--- config.mk ---
export PLATFORM = asap7
export DESIGN_NAME = router_pkt_tx
export DESIGN_NICKNAME = d
export VERILOG_FILES = /design/src/rtl/router_pkt_tx.sv
export SDC_FILE = /design/constraint.sdc
export NUM_CORES = 1
export LEC_CHECK = 0
export BUFFER_PORTS_ARGS = -buffer_cell BUFx2_ASAP7_75t_R
export CAP_MARGIN = 10
export CORE_MARGIN = 1.2
export CORE_UTILIZATION = 50
export CORNER = BC
export CTS_BUF_LIST = BUFx2_ASAP7_75t_R BUFx4_ASAP7_75t_R BUFx8_ASAP7_75t_R
export CTS_CLUSTER_DIAMETER = 30
export CTS_CLUSTER_SIZE = 30
export DETAILED_ROUTE_END_ITERATION = 8
export PLACE_DENSITY_LB_ADDON = 0.12
export SYNTH_ARGS = -nofsm -noshare
export SYNTH_HDL_FRONTEND = slang
export SYNTH_SLANG_ARGS = --single-unit
--- constraint.sdc ---
# times in ps, capacitances in fF
create_clock -name clock -period 610 [get_ports clock]
set_clock_uncertainty 15 [all_clocks]
set_input_delay 30.5 -clock clock [delete_from_list [all_inputs] [get_ports clock]]
set_output_delay 30.5 -clock clock [all_outputs]
set_load 1 [all_outputs]
--- src/rtl/router_pkt_tx.sv ---
// router_pkt_tx: store-and-forward packet source that feeds the 1x3 router input port.
// Defining ROUTER_TX_PARITY_INJECT_EN adds inject_err, which flips parity bit 0 of a packet.
module router_pkt_tx #(
    parameter int GAP_CYCLES = 2
) (
    input  logic       clock,
    input  logic       reset,
    input  logic       cmd_valid,
    input  logic [1:0] cmd_addr,
    input  logic [5:0] cmd_len,
    output logic       cmd_ready,
`ifdef ROUTER_TX_PARITY_INJECT_EN
    input  logic       inject_err,
`endif
    input  logic [7:0] pl_data,
    input  logic       pl_valid,
    output logic       pl_ready,
    input  logic       busy,
    input  logic       error,
    output logic       packet_valid,
    output logic [7:0] data_out,
    output logic       tx_done,
    output logic       cmd_err,
    output logic [7:0] err_cnt
);

    localparam logic [2:0] S_IDLE    = 3'd0;
    localparam logic [2:0] S_LOAD    = 3'd1;
    localparam logic [2:0] S_HEADER  = 3'd2;
    localparam logic [2:0] S_PAYLOAD = 3'd3;
    localparam logic [2:0] S_PARITY  = 3'd4;
    localparam logic [2:0] S_GAP     = 3'd5;

    logic [2:0] state;
    logic [1:0] addr_q;
    logic [5:0] len_q;
    logic [5:0] wr_ptr;
    logic [5:0] rd_ptr;
    logic [7:0] parity;
    logic [3:0] gap_cnt;
    logic       error_q;
    logic [7:0] mem [0:63];

    logic       pl_fire;
    logic       consume;
    logic [5:0] last_idx;
    logic [5:0] rd_next;
    logic [7:0] parity_out;

    assign cmd_ready = (state == S_IDLE);
    assign pl_ready  = (state == S_LOAD);
    assign pl_fire   = pl_valid && (state == S_LOAD);
    assign consume   = !busy && ((state == S_HEADER) || (state == S_PAYLOAD) || (state == S_PARITY));
    assign last_idx  = len_q - 6'd1;
    assign rd_next   = rd_ptr + 6'd1;

`ifdef ROUTER_TX_PARITY_INJECT_EN
    logic inject_q;

    always_ff @(posedge clock) begin
        if (reset)
            inject_q <= 1'b0;
        else if (cmd_valid && cmd_ready)
            inject_q <= inject_err;
    end

    assign parity_out = parity ^ {7'd0, inject_q};
`else
    assign parity_out = parity;
`endif

    // Payload store has no reset: the write pointer alone defines which entries are live.
    always_ff @(posedge clock) begin
        if (pl_fire)
            mem[wr_ptr] <= pl_data;
    end

    always_ff @(posedge clock) begin
        if (reset) begin
            state        <= S_IDLE;
            addr_q       <= 2'd0;
            len_q        <= 6'd0;
            wr_ptr       <= 6'd0;
            rd_ptr       <= 6'd0;
            parity       <= 8'd0;
            gap_cnt      <= 4'd0;
            packet_valid <= 1'b0;
            data_out     <= 8'd0;
            tx_done      <= 1'b0;
            cmd_err      <= 1'b0;
        end else begin
            tx_done <= 1'b0;
            cmd_err <= 1'b0;
            case (state)
                S_IDLE: begin
                    if (cmd_valid) begin
                        if ((cmd_addr == 2'd3) || (cmd_len == 6'd0)) begin
                            cmd_err <= 1'b1;
                        end else begin
                            addr_q <= cmd_addr;
                            len_q  <= cmd_len;
                            wr_ptr <= 6'd0;
                            rd_ptr <= 6'd0;
                            parity <= 8'd0;
                            state  <= S_LOAD;
                        end
                    end
                end
                S_LOAD: begin
                    if (pl_fire) begin
                        if (wr_ptr == last_idx) begin
                            parity       <= parity ^ pl_data ^ {len_q, addr_q};
                            data_out     <= {len_q, addr_q};
                            packet_valid <= 1'b1;
                            state        <= S_HEADER;
                        end else begin
                            parity <= parity ^ pl_data;
                            wr_ptr <= wr_ptr + 6'd1;
                        end
                    end
                end
                S_HEADER: begin
                    if (consume) begin
                        data_out <= mem[6'd0];
                        rd_ptr   <= 6'd0;
                        state    <= S_PAYLOAD;
                    end
                end
                S_PAYLOAD: begin
                    if (consume) begin
                        if (rd_ptr == last_idx) begin
                            data_out     <= parity_out;
                            packet_valid <= 1'b0;
                            state        <= S_PARITY;
                        end else begin
                            data_out <= mem[rd_next];
                            rd_ptr   <= rd_next;
                        end
                    end
                end
                S_PARITY: begin
                    if (consume) begin
                        data_out <= 8'd0;
                        tx_done  <= 1'b1;
                        gap_cnt  <= 4'd0;
                        state    <= S_GAP;
                    end
                end
                S_GAP: begin
                    if (gap_cnt == 4'(GAP_CYCLES - 1))
                        state <= S_IDLE;
                    else
                        gap_cnt <= gap_cnt + 4'd1;
                end
                default: state <= S_IDLE;
            endcase
        end
    end

    // Router error flag is counted on rising edges only and saturates at 255.
    always_ff @(posedge clock) begin
        if (reset) begin
            error_q <= 1'b0;
            err_cnt <= 8'd0;
        end else begin
            error_q <= error;
            if (error && !error_q && (err_cnt != 8'hFF))
                err_cnt <= err_cnt + 8'd1;
        end
    end

endmodule

-- Word-level counts from Yosys, hierarchy flattened
Memory sizes are Yosys's and may differ from the RTL's.
Cells that the tools add are included.
- memories kept: 1
- output and inout port bits: 21
- bits in writable memories: 512
- word-level logic and storage cells: 116
- input bits: 22
- register bits after elaboration: 55
- $add $sub $neg: 5
- reductions and logical operators: 26
- muxes and demuxes: 43
- equality and inequality tests: 22
- bitwise operators: 6
- memory list (name ; words ; bits a word ; read ports ; clocked after memory_dff ; write ports ; line ; source):
    mem ; 64 ; 8 ; 2 ; 0 ; 1 ; 42 ; logic [7:0] mem [0:63];
- operators with widths (kind ; count):
    two-way mux 8 bit ; 10
    two-way mux 6 bit ; 7
    case mux 8 bit (4 select lines) ; 1
    two-way mux 3 bit ; 9
    != test 2 bit, second input constant ; 9
    case mux 3 bit (6 select lines) ; 1
    case mux 6 bit (3 select lines) ; 1
    case mux 8 bit (2 select lines) ; 1
    bitwise XOR 8 bit ; 2
    adder 6 x 1 -> 6 bit, second input constant ; 2
    equality test 6 bit ; 2
    case mux 6 bit (2 select lines) ; 1
    AND reduction 6 bit ; 2
    AND reduction 5 bit ; 2
    AND reduction 9 bit ; 1
    adder 8 x 1 -> 8 bit, second input constant ; 1
    two-way mux 1 bit ; 8
    two-way mux 4 bit ; 2
    != test 8 bit, second input constant ; 1
    case mux 4 bit (2 select lines) ; 1
    equality test 3 x 2 -> 1 bit, second input constant ; 2
    equality test 3 bit, second input constant ; 2
    zero test 6 bit ; 1
    != test 2 x 1 -> 1 bit, second input constant ; 3
    other kinds (18) ; 30

-- Logic depth before layout (Yosys ltp)
- depth after elaboration: 6
- depth in mapped cells: 13
- mapped depth without buffers: 8

-- Least setup slack after synthesis
Ideal clock, no wire load.
- kind: register -> register
- from: register rd_ptr[0]
- to: register rd_ptr[0]
- clock period less this slack: 266.3 ps
- stages on the path, launching flop included: 11
- buffers on the path: 3
- library setup time: 10.1 ps
- arrival time: 241.2 ps
- slack: 343.7 ps
- data required time: 584.9 ps
- path through: DFFHQNx1 BUFx3 BUFx3 NAND2x1 NOR3x1 OA21x2 OA211x2 AO32x1 BUFx3 OR2x2 OA211x2
- word-level cells in the longest chain between the ends: 4
- elaborated cells between the ends (all ways): 7
- classes of those cells: 1 x add/sub; 2 x eq/ne; 3 x mux; 1 x reduce/logical
- ends and longest elaborated chain (what ; line ; source):
    start: declaration ; 38 ; logic [5:0] rd_ptr;
    start signal: assignment ; 137 ; rd_ptr <= rd_next;
    adder 6 x 1 -> 6 bit ; 55 ; assign rd_next = rd_ptr + 6'd1;
    two-way mux 6 bit ; 131 ; if (rd_ptr == last_idx) begin
    two-way mux 6 bit ; 130 ; if (consume) begin
    case mux 6 bit (3 select lines) ; 94 ; case (state)
Parallel ways exist; a longest one is shown, timed or not. The select of a mux whose other input is x is not followed.
A chain may end at the register's enable or synchronous reset.

-- Worst setup path after layout
- from: register rd_ptr[1]
- to: register data_out[1]
- word-level cells in the longest chain between the ends: 5
- elaborated cells between the ends (all ways): 6
- classes of those cells: 1 x add/sub; 1 x eq/ne; 3 x mux; 1 x memory
- ends and longest elaborated chain (what ; line ; source):
    adder 6 x 1 -> 6 bit ; 55 ;
    memory (64 x 8 bit) ; -- ;
    two-way mux 8 bit (*) ; 131 ;
    two-way mux 8 bit (*) ; 130 ;
    case mux 8 bit (4 select lines) (*) ; 94 ;
    end signal: assignment ; 124 ; data_out <= mem[6'd0];
    end signal: assignment ; 132 ; data_out <= parity_out;
    end signal: assignment ; 136 ; data_out <= mem[rd_next];
    end: declaration ; 21 ; output logic [7:0] data_out,
Every way passes the cells marked *; elsewhere a longest branch is shown, timed or not. The select of a mux whose other input is x is not followed.

==> results.py <==
metrics = {
    "status": {
        "status": "complete, no violations",
    },
    "logic_synthesis": {
        "synth_top_cell_area_share_pct": 42.01,
        "ys.flop_type": "DFFHQNx1",
        "synth_top_area_cell": "DFFHQNx1",
        "synth.yosys.warnings": 1,
        "synthTopCellsByArea": "DFFHQNx1 (42%), AO21x1 (12%), NOR2x1 (12%)",
        "yosysSeqAreaShare_pct": 42.01,
        "syn_nets": 3006,
        "synth_cell_types": 45,
        "synthCells": 2984,
        "ys_ff_latch": 567,
        "synth_area_per_cell_um2": 0.1319,
        "async_flop_share_pct": 0,
        "syn-cell-area_um2": 393.5,
    },
    "cts": {
        "cts_tree": "built",
        "insertion_delay_ps": 75,
        "ctsRootBufferMaster": "BUFx8",
        "clockBufferDepth": 3,
        "cts.clk_slew.worst_paths_ps": 28,
        "cts_buffers": 22,
        "cts-resized-gates": 0,
        "htreeDepth": 1,
        "post-cts-setup-buffers": 0,
        "cts_num_sinks": 567,
    },
    "layout": {
        "utilization_pct": 50.66,
        "layout_commonest_cell": "DFFHQNx1",
        "layout_common_cells": "DFFHQNx1 (564), AO21x1 (535), NOR2x1 (527)",
        "antenna_cells": 0,
        "nNetsFinal": 2878,
        "final_cells": 3122,
        "drive_above_1_share_pct": 24.34,
        "syn2layout_area_growth_pct": 0.1334,
    },
    "sta": {
        "maxSlewHeadroom_pct": 33.79,
        "rsz0062_at_grt": "false",
        "setup_violations": 0,
        "final-hold-violation-count": 0,
        "slew_violations": 0,
        "fin_crit_ps": 498.6,
        "clock.fmax_mhz": 2006,
        "post-route-period-util_pct": 81.74,
        "setup_tns_ps": 0,
        "worst_pin_slew_ps": 211.9,
    },
    "critical_path": {
        "critPathLaunchType": "flip-flop",
        "slowest_stage": "DFFHQNx3",
        "cp.arrival_ps": 544,
        "cp_slowest_stage_delay_ps": 80,
        "path_class": "flip-flop to flip-flop",
        "crit_fanout": 85,
        "worst_ep_required_time_ps": 656,
        "worstPathCellList": "BUFx6f, BUFx16f, AND2x2, AO222x2, OR3x1, AO221x1, OA22x2, AO33x2, AOI211x1",
        "cp-end-kind": "flip-flop",
    },
    "floorplanning": {
        "core_um2": 777.9,
        "die_x_um": 30.45,
        "io_pins": 43,
        "die_y_um": 30.45,
        "num_rows": 103,
        "die_area_um2": 927.4,
        "initial_core_util_pct": 50.59,
    },
    "power": {
        "vdd_drop_max_mv": 2.400,
        "p_leak_uw": 0.2593,
        "powerDensity_mw_per_mm2": 6877,
    },
    "placed_design": {
        "gp_congestion": 0.5914,
        "io_buffer_count": 42,
        "dpl.cell_count": 3034,
        "dpl.hpwl_um": 5766,
    },
    "global_route": {
        "grt_pass1_vias": 23230,
        "grt_max_degree": 156,
        "gr-total-overflow": 0,
        "grt_pass1_wl_um": 13610,
        "track_usage_pct": 11.51,
    },
    "routing": {
        "vias": 26950,
        "drt-wirelength-per-cell_um": 2.964,
        "wirelength_um": 9255,
        "via_per_inst": 8.632,
        "firstDrtPassIters": 4,
        "drc": 0,
        "drt_iter0_drc": 633,
        "ant_nets": 0,
    },
    "job": {
        "maxCapViolCount": 0,
    },
    "hold_path": {
        "worstHoldPathType": "input port to flip-flop",
    },
}
## stage by stage
stage / cell area, um^2 / hold WS (ps) / total power (uW) / setup slack, ps
detailed placement: 385.1 / 23.56 / 2135 / 202.3
finish: 394.1 / 7.337 / 2710 / 111.4
global placement: 385.1 / 23.18 / 2130 / 185.9
CTS: 393.7 / 1.625 / 2708 / 200.8
global route: 394.1 / 2.564 / 2767 / 131.0
floorplan: 393.5 / 17.65 / 2065 / 343.7
## layout make-up
class                   count  area (um^2)
multi-input cells        2080        204.3
clock inverters             1      0.05832
well taps                 258        7.523
inverters                  71        3.193
flip-flops and latches    567        165.4
clock buffers              31        4.607
fillers                  3837        383.8
repair buffers            114        8.967
## flip-flops by register name, summed over array words and instances (netlist names)
register,cells
parity,8
addr_q,2
rd_ptr,6
len_q,6
wr_ptr,6
error_q,1
packet_valid,1
err_cnt,8
mem,512
cmd_err,1
data_out,8
state,3
tx_done,1
gap_cnt,4
## where the power goes
part | switching, uW | internal [uW] | total, uW
logic | 285 | 270 | 556
registers | 64.3 | 1480 | 1540
clock network | 424 | 191 | 614
total | 773 | 1940 | 2710
## logic make-up (layout without fill, tap and decap cells)
| group | Yosys count | in the layout | share of synthesized area [%] |
|---|---|---|---|
| buffers and inverters | 337 | 217 | 6.084 |
| and+or+nand+nor | 1071 | 1071 | 24.37 |
| DFF | 567 | 567 | 42.01 |
| AOI/OAI and AO/OA | 990 | 990 | 26.76 |
| xor gates and xnor gates | 19 | 19 | 0.7743 |
## routing by layer
metal	GRT usage [%]	wire, um
M2	28.78	3785
M3	23.92	4501
M4	1.930	834
M5	1.114	131
M6	0	2
M7	0	0
## synth_stat cells, drive strengths merged (3+ instances only)
library cell	instances
AO21	537
OA22	41
AND4	26
NOR3	4
AO32	8
OR2	80
OA21	194
XNOR2	17
AOI221	3
OR3	94
AND2	143
AOI211	20
BUF	266
AO211	3
DFFHQN	567
AND3	138
NAND2	22
INV	71
OR4	32
AO33	7
AO222	21
AOI21	9
OA31	6
AO221	104
OA211	25
OAI21	6
NOR2	528
## final timing paths
kind	from	endpoint	slack, ps	cells past startpoint
min	pl_data[4]	mem[30][4]	7	3
max	rd_ptr[1]	data_out[1]	111	9
min reg2reg	err_cnt[7]	err_cnt[7]	24	1
max reg2reg	rd_ptr[1]	data_out[1]	111	9
## worst max-delay path, delay by kind of cell (launching register included)
kind | cells | cell delay, ps
AO/OA/AOI/OAI | 5 | 127
buffers and inverters | 2 | 72
flip-flops | 1 | 80
AND/OR/NAND/NOR | 2 | 90
## timing repair
item | 4_1_cts | 5_1_grt
setup endpoints to repair | 0 | 0
hold buffers | 55 | 0
endpoints found under the hold margin | 120 | 0
No activity file was read; power rests on OpenSTA's default activity.
